--- src/rtl/multicycle_controller_if.sv ---
// Control/status bundle between the multicycle controller and its datapath.
// The master side is the controller; the slave side is the datapath.
interface multicycle_controller_if;
    logic [6:0] opcode;
    logic [2:0] funct3;
    logic       funct7b5;
    logic       zero;
    logic       mem_ready;

    logic       mem_read;
    logic       mem_write;
    logic       address_select;
    logic       IR_write;
    logic       PC_write;
    logic       reg_write;
    logic [1:0] ALU_A_select;
    logic [1:0] ALU_B_select;
    logic [1:0] result_select;
    logic [2:0] ALU_control;
    logic       illegal;

    modport master (
        input  opcode, funct3, funct7b5, zero, mem_ready,
        output mem_read, mem_write, address_select, IR_write, PC_write, reg_write,
               ALU_A_select, ALU_B_select, result_select, ALU_control, illegal
    );

    modport slave (
        output opcode, funct3, funct7b5, zero, mem_ready,
        input  mem_read, mem_write, address_select, IR_write, PC_write, reg_write,
               ALU_A_select, ALU_B_select, result_select, ALU_control, illegal
    );
endinterface

--- src/rtl/multicycle_controller.sv ---
// Multicycle RV32-subset control FSM: Moore outputs per state, with PC_write
// in FETCH/BRANCH depending combinationally on mem_ready/zero.
module multicycle_controller (
    input  logic                           clock,
    input  logic                           reset,
    multicycle_controller_if.master        bus
);
    typedef enum logic [3:0] {
        FETCH, DECODE, MEM_ADDR, MEM_READ, MEM_WB, MEM_WRITE,
        EXEC_R, EXEC_I, ALU_WB, BRANCH, JAL, TRAP
    } state_t;

    localparam logic [6:0] OP_LOAD   = 7'b0000011;
    localparam logic [6:0] OP_STORE  = 7'b0100011;
    localparam logic [6:0] OP_R      = 7'b0110011;
    localparam logic [6:0] OP_I      = 7'b0010011;
    localparam logic [6:0] OP_BRANCH = 7'b1100011;
    localparam logic [6:0] OP_JAL    = 7'b1101111;

    state_t state_q, state_d;

    logic       mem_read, mem_write, address_select;
    logic       ir_write, pc_write, reg_write, illegal;
    logic [1:0] alu_a_sel, alu_b_sel, result_sel;
    logic [2:0] alu_ctrl;
    logic       alu_f3_ok, br_f3_ok;

    function automatic logic [2:0] alu_decode(input logic [2:0] f3, input logic f7b5,
                                              input logic is_r);
        case (f3)
            3'b000:  alu_decode = (is_r && f7b5) ? 3'b001 : 3'b000;
            3'b010:  alu_decode = 3'b101;
            3'b110:  alu_decode = 3'b011;
            3'b111:  alu_decode = 3'b010;
            default: alu_decode = 3'b000;
        endcase
    endfunction

    assign alu_f3_ok = (bus.funct3 == 3'b000) || (bus.funct3 == 3'b010) ||
                       (bus.funct3 == 3'b110) || (bus.funct3 == 3'b111);
    assign br_f3_ok  = (bus.funct3 == 3'b000) || (bus.funct3 == 3'b001);

    always_ff @(posedge clock) begin
        if (reset) begin
            state_q <= FETCH;
        end else begin
            state_q <= state_d;
        end
    end

    always_comb begin
        state_d        = state_q;
        mem_read       = 1'b0;
        mem_write      = 1'b0;
        address_select = 1'b0;
        ir_write       = 1'b0;
        pc_write       = 1'b0;
        reg_write      = 1'b0;
        illegal        = 1'b0;
        alu_a_sel      = 2'b00;
        alu_b_sel      = 2'b00;
        result_sel     = 2'b00;
        alu_ctrl       = 3'b000;

        case (state_q)
            FETCH: begin
                mem_read   = 1'b1;
                alu_b_sel  = 2'b10;
                result_sel = 2'b10;
                if (bus.mem_ready) begin
                    ir_write = 1'b1;
                    pc_write = 1'b1;
                    state_d  = DECODE;
                end
            end
            DECODE: begin
                alu_a_sel = 2'b01;
                alu_b_sel = 2'b01;
                case (bus.opcode)
                    OP_LOAD, OP_STORE: state_d = MEM_ADDR;
                    OP_R:              state_d = alu_f3_ok ? EXEC_R : TRAP;
                    OP_I:              state_d = alu_f3_ok ? EXEC_I : TRAP;
                    OP_BRANCH:         state_d = br_f3_ok ? BRANCH : TRAP;
                    OP_JAL:            state_d = JAL;
                    default:           state_d = TRAP;
                endcase
            end
            MEM_ADDR: begin
                alu_a_sel = 2'b10;
                alu_b_sel = 2'b01;
                state_d   = bus.opcode[5] ? MEM_WRITE : MEM_READ;
            end
            MEM_READ: begin
                address_select = 1'b1;
                mem_read       = 1'b1;
                if (bus.mem_ready) state_d = MEM_WB;
            end
            MEM_WB: begin
                result_sel = 2'b01;
                reg_write  = 1'b1;
                state_d    = FETCH;
            end
            MEM_WRITE: begin
                address_select = 1'b1;
                mem_write      = 1'b1;
                if (bus.mem_ready) state_d = FETCH;
            end
            EXEC_R: begin
                alu_a_sel = 2'b10;
                alu_ctrl  = alu_decode(bus.funct3, bus.funct7b5, 1'b1);
                state_d   = ALU_WB;
            end
            EXEC_I: begin
                alu_a_sel = 2'b10;
                alu_b_sel = 2'b01;
                alu_ctrl  = alu_decode(bus.funct3, bus.funct7b5, 1'b0);
                state_d   = ALU_WB;
            end
            ALU_WB: begin
                reg_write = 1'b1;
                state_d   = FETCH;
            end
            BRANCH: begin
                alu_a_sel = 2'b10;
                alu_ctrl  = 3'b001;
                // funct3 000 is beq, 001 is bne; anything else trapped in DECODE
                pc_write  = bus.funct3[0] ? ~bus.zero : bus.zero;
                state_d   = FETCH;
            end
            JAL: begin
                alu_a_sel = 2'b01;
                alu_b_sel = 2'b10;
                pc_write  = 1'b1;
                state_d   = ALU_WB;
            end
            TRAP: begin
                illegal = 1'b1;
            end
            default: begin
                state_d = FETCH;
            end
        endcase
    end

    // Outputs are forced low for the whole reset cycle, whatever state we were in.
    assign bus.mem_read       = mem_read       & ~reset;
    assign bus.mem_write      = mem_write      & ~reset;
    assign bus.address_select = address_select & ~reset;
    assign bus.IR_write       = ir_write       & ~reset;
    assign bus.PC_write       = pc_write       & ~reset;
    assign bus.reg_write      = reg_write      & ~reset;
    assign bus.illegal        = illegal        & ~reset;
    assign bus.ALU_A_select   = reset ? 2'b00  : alu_a_sel;
    assign bus.ALU_B_select   = reset ? 2'b00  : alu_b_sel;
    assign bus.result_select  = reset ? 2'b00  : result_sel;
    assign bus.ALU_control    = reset ? 3'b000 : alu_ctrl;
endmodule
--- src/flat_wrapper.sv ---
// flat-port wrapper written by rule: the top's interface ports become plain ports
module multicycle_controller_flat 
  (clock, reset, bus_opcode, bus_funct3, bus_funct7b5, bus_zero, bus_mem_ready, bus_mem_read, bus_mem_write, bus_address_select, bus_IR_write, bus_PC_write, bus_reg_write, bus_ALU_A_select, bus_ALU_B_select, bus_result_select, bus_ALU_control, bus_illegal);
  multicycle_controller_if bus_i ();
  input  logic clock;
  input  logic reset;
  input wire logic [$bits(bus_i.opcode)-1:0] bus_opcode;
  input wire logic [$bits(bus_i.funct3)-1:0] bus_funct3;
  input wire logic [$bits(bus_i.funct7b5)-1:0] bus_funct7b5;
  input wire logic [$bits(bus_i.zero)-1:0] bus_zero;
  input wire logic [$bits(bus_i.mem_ready)-1:0] bus_mem_ready;
  output wire logic [$bits(bus_i.mem_read)-1:0] bus_mem_read;
  output wire logic [$bits(bus_i.mem_write)-1:0] bus_mem_write;
  output wire logic [$bits(bus_i.address_select)-1:0] bus_address_select;
  output wire logic [$bits(bus_i.IR_write)-1:0] bus_IR_write;
  output wire logic [$bits(bus_i.PC_write)-1:0] bus_PC_write;
  output wire logic [$bits(bus_i.reg_write)-1:0] bus_reg_write;
  output wire logic [$bits(bus_i.ALU_A_select)-1:0] bus_ALU_A_select;
  output wire logic [$bits(bus_i.ALU_B_select)-1:0] bus_ALU_B_select;
  output wire logic [$bits(bus_i.result_select)-1:0] bus_result_select;
  output wire logic [$bits(bus_i.ALU_control)-1:0] bus_ALU_control;
  output wire logic [$bits(bus_i.illegal)-1:0] bus_illegal;
  assign bus_i.opcode = bus_opcode;
  assign bus_i.funct3 = bus_funct3;
  assign bus_i.funct7b5 = bus_funct7b5;
  assign bus_i.zero = bus_zero;
  assign bus_i.mem_ready = bus_mem_ready;
  assign bus_mem_read = bus_i.mem_read;
  assign bus_mem_write = bus_i.mem_write;
  assign bus_address_select = bus_i.address_select;
  assign bus_IR_write = bus_i.IR_write;
  assign bus_PC_write = bus_i.PC_write;
  assign bus_reg_write = bus_i.reg_write;
  assign bus_ALU_A_select = bus_i.ALU_A_select;
  assign bus_ALU_B_select = bus_i.ALU_B_select;
  assign bus_result_select = bus_i.result_select;
  assign bus_ALU_control = bus_i.ALU_control;
  assign bus_illegal = bus_i.illegal;
  multicycle_controller u_core (.clock(clock), .reset(reset), .bus(bus_i));
endmodule
--- config.mk ---
export PLATFORM = ihp-sg13g2
export DESIGN_NAME = multicycle_controller_flat
export DESIGN_NICKNAME = d
export VERILOG_FILES = /design/src/rtl/multicycle_controller_if.sv /design/src/rtl/multicycle_controller.sv /design/src/flat_wrapper.sv
export SDC_FILE = /design/constraint.sdc
export NUM_CORES = 1
export LEC_CHECK = 0
export ABC_AREA = 1
export BUFFER_PORTS_ARGS = -buffer_cell sg13g2_buf_4
export CAP_MARGIN = 25
export CORE_AREA = 20 20 83 86
export DETAILED_ROUTE_END_ITERATION = 7
export DIE_AREA = 0 0 103 106
export PLACE_DENSITY = 0.63
export SLEW_MARGIN = 25
export SYNTH_ARGS = -nofsm -noshare
export SYNTH_HDL_FRONTEND = slang
export SYNTH_SLANG_ARGS = --single-unit
--- constraint.sdc ---
create_clock -name clock -period 1 [get_ports clock]
set_clock_uncertainty 0.1 [all_clocks]
set_input_delay 0.2 -clock clock [delete_from_list [all_inputs] [get_ports clock]]
set_output_delay 0.2 -clock clock [all_outputs]
set_load 0.005 [all_outputs]
Yosys cells after proc, flatten, opt, wreduce, memory -nomap -nowiden --
Index checks and enable logic that the tools add are counted.
Storage, ports and cells: bits in registers 4, output and inout bits 16
Cells by class: multiplexer cells 29, bitwise gates (word level) 10, reduce and logical (&&, ||, !) cells 16, equal/unequal tests 24
Operator list (count):
- $pmux 4 s7 | 1
- $mux 4 | 5
- $pmux 4 s5 | 1
- $pmux 3 s3 | 2
- $eq 4x3->1 const B | 4
- $eq 4x4->1 const B | 4
- $eq 7x6->1 const B | 2
- $eq 7x7->1 const B | 2
- $pmux 2 s2 | 3
- $pmux 3 s4 | 1
- $reduce_or 2->1 | 6
- $mux 1 | 9
- $eq 4x2->1 const B | 2
- $mux 2 | 4
- $and 1x1->1 | 7
- $eq 7x2->1 const B | 1
- $eq 7x5->1 const B | 1
- $eq 3x3->1 const B | 2
- $mux 3 | 2
- $ne 2x2->1 const B | 3
- $reduce_or 3->1 | 2
- $eq 4x1->1 const B | 1
- $logic_not 4->1 | 1
- $logic_or 1x1->1 | 4
- 7 further kinds | 9

Longest topological paths before layout --
Gate-level depths: netlist (run 1).
depth after elaboration 7, depth in mapped cells 10, gate-level depth less buffers 10

Worst setup path after synthesis (run 1) --
Ideal clock, no wire load.
kind input to output, from input reset, to output bus_PC_write, path buffers 1, arrival 661 ps, setup slack 39 ps, data required time 700 ps, cell stages on the path 8, cell sequence buf_4 > nor3_2 > inv_2 > nor2_1 > nand2_1 > inv_1 > nor2b_1 > o21ai_1
Between the ends: longest elaborated chain between the ends 2
RTL lines:
- start, declared | line flat_wrapper.sv:6 | input logic reset;
- $not 1->1 | line multicycle_controller.sv:150 | assign bus.PC_write = pc_write & ~reset;
- $and 1x1->1 | line multicycle_controller.sv:150
- end, declared | line flat_wrapper.sv:16 | output wire logic [$bits(bus_i.PC_write)-1:0] bus_PC_write;
No other way between the ends.

Final worst setup path (run 1) --
from register u_core.state_q[1], to output bus_ALU_A_select[0]
Between the ends: longest elaborated chain between the ends 4, elaborated cells on any way between the ends 10, classes of those cells eq/ne (6); mux (2); reduce/logical (2)
RTL lines:
- start, declared | line multicycle_controller.sv:20 | state_t state_q, state_d;
- start signal, assigned | line multicycle_controller.sv:47 | state_q <= state_d;
- $eq 4x2->1, or another cell as far along | line multicycle_controller.sv:65 | case (state_q)
- $reduce_or 4->1 (no line) or $reduce_or 2->1 (tied branches)
- $pmux 2 s2 * | line multicycle_controller.sv:65
- $mux 2 * | line multicycle_controller.sv:153 | assign bus.ALU_A_select = reset ? 2'b00 : alu_a_sel;
- end, declared | line flat_wrapper.sv:18 | output wire logic [$bits(bus_i.ALU_A_select)-1:0] bus_ALU_A_select;
Mark *: on every way between the ends. The rest lies on a longest branch, timed or not.

==> key figures, run 1 <==
Worst setup path
  • End of the worst register-to-register path: u_core.state_q[0]
  • Worst EP arrival: 0.92 ns
  • Worst Path Required: 0.70 ns
  • Reg-to-reg startpoint: u_core.state_q[2]
  • Category of the most critical setup path: reg -> out
  • Ordered list of cells on the worst path: inv_4 -> nand2_2 -> buf_1 -> nor2_2 -> inv_2 -> o21ai_1 -> buf_4
  • Critical Path Fanout Max: 5
  • Cells on worst reg2reg path: 10
  • Slowest stage cell, crit path: sg13g2_dfrbpq_2
  • Dominant delay contributor by cell family on the critical path: buffers and inverters
  • Count of buffering cells on the critical path with inverters included: 4
  • Startpoint class of the critical path: register
  • Worst reg-to-reg setup slack: -0.19 ns
  • Largest incremental delay on the critical path: 0.22 ns
  • Endpoint class of the critical path: output pin

Pwr
  • Final Power: 0.00176 W
  • Peak VDD IR: 11.8 mV
  • Power Density: 845 nW/µm²
  • Static leakage: 120 nW

CTS
  • Clock edge transition at the registers on the reported setup and hold paths: 0.03 ns
  • Number of hold buffers added after CTS: 0
  • H-tree level count: 1
  • Clock latency at the later pin of the worst-skew pair: 0.14 ns
  • CTS sink cnt: 4
  • Total clock buffers created by CTS: 3
  • Clock root buffer: sg13g2_buf_2
  • CTS tree: built
  • CTS Buffer Depth: 2

Yosys
  • Ranking of synthesized cells by area: sg13g2_dfrbpq_1 (17%), sg13g2_nor2_1 (17%), sg13g2_nand2_1 (16%)
  • Mapped Avg Cell Area: 9.58 µm²
  • Combined area of all synthesized cells: 1130 µm²
  • Portion of the post-synthesis area used by sequential elements: 17.3%
  • Post-synth top area cell: sg13g2_dfrbpq_1
  • Number of warnings issued by yosys: 1
  • Area share of the leading cell type in the synthesized netlist: 17.3%
  • Synthesized netlist cell count: 118
  • Count of state elements after synthesis: 4
  • Post-synth cell types: 20

GRT
  • Initial antenna violation count: 0
  • Global-route wire length before repair: 5840 µm
  • Total global-route track usage: 4.75%
  • Largest net degree at the start of global routing: 7
  • Overflow left after global routing: 0
  • Number of global-route vias before repair: 927

Placement
  • Port Buffers: 30
  • Final RePlAce weighted congestion: 0.480
  • Estimated wirelength of the detail-placed design: 2890 µm
  • Placement-stage worst setup slack: -0.0983 ns

Worst hold path
  • Hold-critical path endpoint: u_core.state_q[3]
  • Classification of the worst-slack hold path: in -> reg
  • Cell depth of the worst min-delay path: 3
  • Critical hold path startpoint: reset

Timing
  • Tmin final: 1.22 ns
  • Unrepaired setup endpoints after global routing: yes
  • Number of max-fanout violations in the final report: 0
  • Final Worst Setup Slack: -0.223 ns
  • Rel. slew slack: 94.2%
  • Tightest hold margin: 0.263 ns
  • Upper clock frequency limit: 0.818 GHz
  • Fin crit share: 122%
  • Transition time at the pin with the least slew margin: 0.145 ns
  • Final Max Slew Viols: 0
  • Setup violation total in the final timing report: 19
  • Total count of hold-check failures in the final report: 0

Detailed routing
  • Aggregate routed wire length: 3580 µm
  • Routed length per instance: 17.9 µm
  • Number of remaining DRC errors: 0
  • Number of vias after detailed routing: 936
  • Post-DRT Antenna Nets: 0
  • Routed via count divided by cell count: 4.68
  • Count of routing violations after the opening detailed-route iteration: 30
  • Initial DRT Pass Iterations: 4

Die
  • Die span in x: 103 µm
  • Die height: 106 µm
  • Starting density of the core: 30.0%
  • Well-tap cell count: 0
  • Core Rows: 16
  • Top Ports: 31
  • Area of the core: 3770 µm²
  • Total die area: 10900 µm²

Layout
  • Registers with the most flip-flops: u_core.state_q: 4 flops
  • Fill cells: 232
  • Largest reg by FF count: u_core.state_q
  • Layout overhead on the synthesized area: 84.4%
  • Max reg flops: 4
  • Nets: 217
  • # diodes: 0
  • Share of post-route cells with drive strength above 1: 42.5%

Job
  • Max-capacitance violation count: 0

Outcome
  • Violations in the final reports: setup timing
  • Run status: finished with violations
## repair_timing
action | CTS | global route
resized for setup | 31 | 7
pin swaps | 8 | 4
setup endpoints to repair | 20 | 20
setup buffers | 10 | 3
## power by group
part / internal (W) / switching [W] / total (W)
logic: 0.000630 / 0.000644 / 0.00127
clock network: 0.0000585 / 0.0000418 / 0.000100
registers: 0.000326 / 0.0000626 / 0.000389
## how the worst max path moves through the flow
stage                                 start                  end  slack, ns  cells after the start
after floorplan                       reset         bus_PC_write       0.04                      8
after global placement    u_core.state_q[2]   bus_ALU_control[2]      -0.09                      7
after detailed placement  u_core.state_q[2]    u_core.state_q[0]       -0.1                     10
after CTS                 u_core.state_q[2]         bus_PC_write      -0.22                      9
after global routing      u_core.state_q[1]  bus_ALU_A_select[0]      -0.30                      7
final                     u_core.state_q[1]  bus_ALU_A_select[0]      -0.22                      7
## routing by layer
layer   track usage [%]  wire length [µm]  up-vias
Metal1                -                 -      526
Metal2             14.8              2260      393
Metal4                0                83        0
Metal5                0                 0        -
Metal3             5.66              1240       17
## cell usage after synthesis
master and number:
sg13g2_o21ai_1 5, sg13g2_inv_2 3, sg13g2_inv_1 16, sg13g2_nor2_2 5
sg13g2_nor3_1 2, sg13g2_nor2_1 26, sg13g2_nand2_2 4, sg13g2_nand2_1 25
sg13g2_a21oi_1 6, sg13g2_buf_4 1, sg13g2_nor2b_1 5, sg13g2_xnor2_1 1
sg13g2_nor3_2 2, sg13g2_dfrbpq_1 4, sg13g2_inv_4 2, sg13g2_tiehi 1
sg13g2_nand4_1 2, sg13g2_nand3_1 6, sg13g2_a21o_1 1, sg13g2_a21oi_2 1
## worst register-to-register path, stage by stage (launching register included)
cell             delay [ns]
sg13g2_dfrbpq_2        0.18
sg13g2_buf_2           0.08
sg13g2_nor2_2          0.06
sg13g2_buf_1           0.10
sg13g2_nand3_1         0.14
sg13g2_buf_1           0.11
sg13g2_nand2_2         0.04
sg13g2_a21oi_2         0.11
sg13g2_nor2_2          0.07
sg13g2_nor2_1          0.04
sg13g2_nor2b_1         0.05
## final cells by class
| type | instances | area (µm²) | area share, % |
|---|---|---|---|
| sequential | 4 | 203 | 9.75 |
| tie | 4 | 29.0 | 1.39 |
| clock buffer | 3 | 27.2 | 1.31 |
| inverter | 21 | 140 | 6.70 |
| timing repair buffer | 77 | 818 | 39.3 |
| multi-input combinational | 91 | 867 | 41.6 |
## through the flow
step,TNS (ns),util [%],instance area [µm²],instances
floorplan,0,-,1150,121
global placement,-1.04,48.2,1820,184
detailed placement,-1.22,48.2,1820,184
CTS,-2.64,53.8,2030,197
global route,-4.13,55.2,2080,200
finish,-2.97,55.2,2080,200
## kinds of logic (layout without fill, tap and decap cells)
family | after synthesis | after routing | synth area share, %
AOI/OAI and AO/OA | 13 | 13 | 11.2
xor gates and xnor gates | 1 | 1 | 1.28
buffers and inverters | 22 | 101 | 12.8
DFF | 4 | 4 | 17.3
other | 1 | 4 | 0.642
and+or+nand+nor | 77 | 77 | 56.7
## cells in the final DEF (no fill, tap or decap)
| cell | Yosys | final |
|---|---|---|
| sg13g2_dfrbpq_2 | 0 | 4 |
| sg13g2_nor2_2 | 5 | 15 |
| sg13g2_a21o_1 | 1 | 1 |
| sg13g2_inv_1 | 16 | 11 |
| sg13g2_tiehi | 1 | 4 |
| sg13g2_nor2_1 | 26 | 16 |
| sg13g2_a21oi_2 | 1 | 4 |
| sg13g2_inv_2 | 3 | 8 |
| sg13g2_nor3_2 | 2 | 3 |
| sg13g2_xnor2_1 | 1 | 1 |
| sg13g2_nand4_1 | 2 | 2 |
| sg13g2_buf_4 | 1 | 28 |
| sg13g2_buf_8 | 0 | 3 |
| sg13g2_nor3_1 | 2 | 1 |
| sg13g2_o21ai_1 | 5 | 5 |
| sg13g2_nor2b_1 | 5 | 5 |
| sg13g2_nand2_2 | 4 | 11 |
| sg13g2_buf_1 | 0 | 42 |
| sg13g2_buf_2 | 0 | 7 |
| sg13g2_nand2_1 | 25 | 18 |
| sg13g2_a21oi_1 | 6 | 3 |
| sg13g2_inv_4 | 2 | 2 |
| sg13g2_nand3_1 | 6 | 6 |
Power figures use the tool's default switching activity.
==> run 2: changes to the inputs <==
--- a/config.mk
+++ b/config.mk
@@ -6,12 +6,12 @@
 export NUM_CORES = 1
 export LEC_CHECK = 0
 export ABC_AREA = 1
-export BUFFER_PORTS_ARGS = -buffer_cell sg13g2_buf_4
+export BUFFER_PORTS_ARGS = -buffer_cell sg13g2_buf_2
 export CAP_MARGIN = 25
-export CORE_AREA = 20 20 83 86
+export CORE_MARGIN = 20
+export CORE_UTILIZATION = 25
 export DETAILED_ROUTE_END_ITERATION = 7
-export DIE_AREA = 0 0 103 106
-export PLACE_DENSITY = 0.63
+export PLACE_DENSITY = 0.57
 export SLEW_MARGIN = 25
 export SYNTH_ARGS = -nofsm -noshare
 export SYNTH_HDL_FRONTEND = slang
==> key figures, run 2 (synthesis gave the netlist of run 1 again) <==
Timing
  • Transition time at the pin with the least slew margin: 0.128 ns (was 0.145 ns)
  • Fin crit share: 119% (was 122%)
  • Final Max Slew Viols: 0 (unchanged)
  • Final Worst Setup Slack: -0.185 ns (was -0.223 ns)
  • Tightest hold margin: 0.258 ns (was 0.263 ns)
  • Unrepaired setup endpoints after global routing: yes (unchanged)
  • Total count of hold-check failures in the final report: 0 (unchanged)
  • Tmin final: 1.19 ns (was 1.22 ns)
  • Upper clock frequency limit: 0.844 GHz (was 0.818 GHz)
  • Aggregate negative setup slack: -2.45 ns (was -2.97 ns)
  • Rel. slew slack: 94.9% (was 94.2%)
  • Setup violation total in the final timing report: 19 (unchanged)
  • Number of max-fanout violations in the final report: 0 (unchanged)

Detailed routing
  • Number of remaining DRC errors: 0 (unchanged)
  • Metal2 wire length: 2310 µm (was 2260 µm)
  • Metal4 wire length: 154 µm (was 83 µm)
  • Number of vias after detailed routing: 968 (was 936)
  • Post-DRT Antenna Nets: 0 (unchanged)
  • Total length of routed Metal3 wires: 1170 µm (was 1240 µm)
  • Count of routing violations after the opening detailed-route iteration: 18 (was 30)
  • Routed length per instance: 18.0 µm (was 17.9 µm)
  • Aggregate routed wire length: 3630 µm (was 3580 µm)
  • Routed via count divided by cell count: 4.79 (was 4.68)
  • Initial DRT Pass Iterations: 4 (unchanged)

Pwr
  • Internal Dissipation: 0.000962 W (was 0.00101 W)
  • Final Power: 0.00172 W (was 0.00176 W)
  • Sequential Power Share: 23.5% (was 22.0%)
  • Power Density: 878 nW/µm² (was 845 nW/µm²)
  • Static leakage: 152 nW (was 120 nW)
  • Peak VDD IR: 7.14 mV (was 11.8 mV)
  • Switching power summed over all nets: 0.000758 W (was 0.000748 W)
  • Combinational power share: 70.8% (was 72.3%)
  • Clock share of power: 5.7% (about the same)
  • Switching Share: 44.1% (was 42.4%)

GRT
  • Initial antenna violation count: 0 (unchanged)
  • Global-route wire length before repair: 5580 µm (was 5840 µm)
  • Total global-route track usage: 4.36% (was 4.75%)
  • Largest net degree at the start of global routing: 8 (was 7)
  • Number of global-route vias before repair: 916 (was 927)
  • Overflow left after global routing: 0 (unchanged)

Layout
  • # diodes: 0 (unchanged)
  • Share of post-route cells with drive strength above 1: 46.0% (was 42.5%)
  • Commonest cells after routing, fill and taps aside: sg13g2_buf_1 (42), sg13g2_buf_2 (38), sg13g2_nand2_1 (18), sg13g2_nor2_2 (18), sg13g2_nor2_1 (13) (was sg13g2_buf_1 (42), sg13g2_buf_4 (28), sg13g2_nand2_1 (18))
  • Final cell count without fillers: 202 (was 200)
  • Post-route core utilization: 45.7% (was 55.2%)
  • Most common cell after layout, fill and taps aside: sg13g2_buf_1 (unchanged)
  • Layout overhead on the synthesized area: 73.4% (was 84.4%)
  • Fill cells: 295 (was 232)
  • Max reg flops: 4 (unchanged)
  • Nets: 219 (was 217)
  • Total area of multi-input combinational cells: 884 µm² (was 867 µm²)
  • Registers with the most flip-flops: u_core.state_q: 4 flops (unchanged)
  • Largest reg by FF count: u_core.state_q (unchanged)
  • Sequential Area: 203 µm² (unchanged)

Worst setup path
  • Worst Path Required: 0.70 ns (about the same)
  • Worst EP arrival: 0.89 ns (was 0.92 ns)
  • Endpoint class of the critical path: output pin (unchanged)
  • Category of the most critical setup path: reg -> out (unchanged)
  • Critical Path Fanout Max: 4 (was 5)
  • Startpoint class of the critical path: register (unchanged)

CTS
  • Number of hold buffers added after CTS: 0 (unchanged)
  • CTS sink cnt: 4 (unchanged)
  • H-tree level count: 1 (unchanged)
  • Clock edge transition at the registers on the reported setup and hold paths: 0.03 ns (about the same)
  • Clock latency at the later pin of the worst-skew pair: 0.14 ns (about the same)
  • CTS tree: built (unchanged)
  • CTS Buffer Depth: 2 (unchanged)
  • Total clock buffers created by CTS: 3 (unchanged)
  • Clock root buffer: sg13g2_buf_2 (unchanged)

Worst hold path
  • Classification of the worst-slack hold path: in -> reg (unchanged)

Die
  • Core Rows: 17 (was 16)
  • Die height: 107 µm (was 106 µm)
  • Die span in x: 107 µm (was 103 µm)
  • Starting density of the core: 26.4% (was 30.0%)
  • Top Ports: 31 (unchanged)
  • Total die area: 11500 µm² (was 10900 µm²)
  • Well-tap cell count: 0 (unchanged)
  • Area of the core: 4290 µm² (was 3770 µm²)

Placement
  • Estimated wirelength of the detail-placed design: 2980 µm (was 2890 µm)
  • Placed cell count: 188 (was 184)
  • Final RePlAce weighted congestion: 0.453 (was 0.480)
  • Port Buffers: 30 (unchanged)

Outcome
  • Run status: finished with violations (unchanged)
  • Violations in the final reports: setup timing (unchanged)

Job
  • Max-capacitance violation count: 0 (unchanged)
[run 2: changes by cell type in the layout (fill, tap and decap cells not counted), moves of 2 or more]
cell,delta
sg13g2_nor2_2,+3
sg13g2_inv_1,-2
sg13g2_buf_2,+31
sg13g2_buf_4,-28
sg13g2_nor2_1,-3
[run 2: layout make-up]
class	count	share of cell area, %
multi-input combinational	91	45.1
tie	4	1.48
timing repair buffer	79	34.2
clock buffer	3	1.39
inverter	21	7.50
sequential	4	10.4
[run 2: path summary, 6_finish.rpt]
check / slack (ns) / start / cells past startpoint / to
setup reg to reg: -0.13 / u_core.state_q[2] / 8 / u_core.state_q[1]
setup / recovery: -0.19 / u_core.state_q[2] / 7 / bus_ALU_control[0]
hold / removal: 0.26 / reset / 3 / u_core.state_q[3]
hold reg to reg: 0.32 / u_core.state_q[2] / 3 / u_core.state_q[2]
[run 2: power by group through the flow]
stage | combinational (W) | clock, W | sequential, W
finish | 0.00122 | 0.0000980 | 0.000404
global route | 0.00135 | 0.000109 | 0.000411
CTS | 0.00106 | 0.000101 | 0.000400
detailed placement | 0.000920 | 0 | 0.000384
global placement | 0.000902 | 0 | 0.000382
floorplan | 0.000496 | 0 | 0.000374
[run 2: metal layers]
metal | vias up | global-route usage, % | share of wire (%)
Metal2 | 411 | 14.1 | 64
Metal5 | - | 0 | 0
Metal1 | 531 | - | -
Metal3 | 26 | 4.59 | 32
Metal4 | 0 | 0 | 4.2
[run 2: timing repair]
| action | CTS | global route |
|---|---|---|
| endpoints found under the hold margin | 0 | 0 |
| setup endpoints to repair | 20 | 20 |
| pin swaps | 15 | 16 |
| gates resized for setup | 31 | 13 |
| setup buffers | 2 | 10 |
[run 2: worst max-delay path, stage by stage, from the launching register on]
cell and delay (ns):
sg13g2_dfrbpq_2 0.21, sg13g2_inv_2 0.04, sg13g2_nor2_2 0.07, sg13g2_inv_2 0.04, sg13g2_nor2_2 0.10, sg13g2_nand4_1 0.15, sg13g2_nand2_1 0.06, sg13g2_buf_2 0.08
[run 2: per-stage QoR]
stage | setup slack [ns] | cell area, µm²
6_report | -0.185 | 1960
4_1_cts | -0.174 | 1830
5_1_grt | -0.258 | 1960
3_3_place_gp | -0.0673 | 1690
3_5_place_dp | -0.0884 | 1690
2_1_floorplan | 0.0390 | 1150
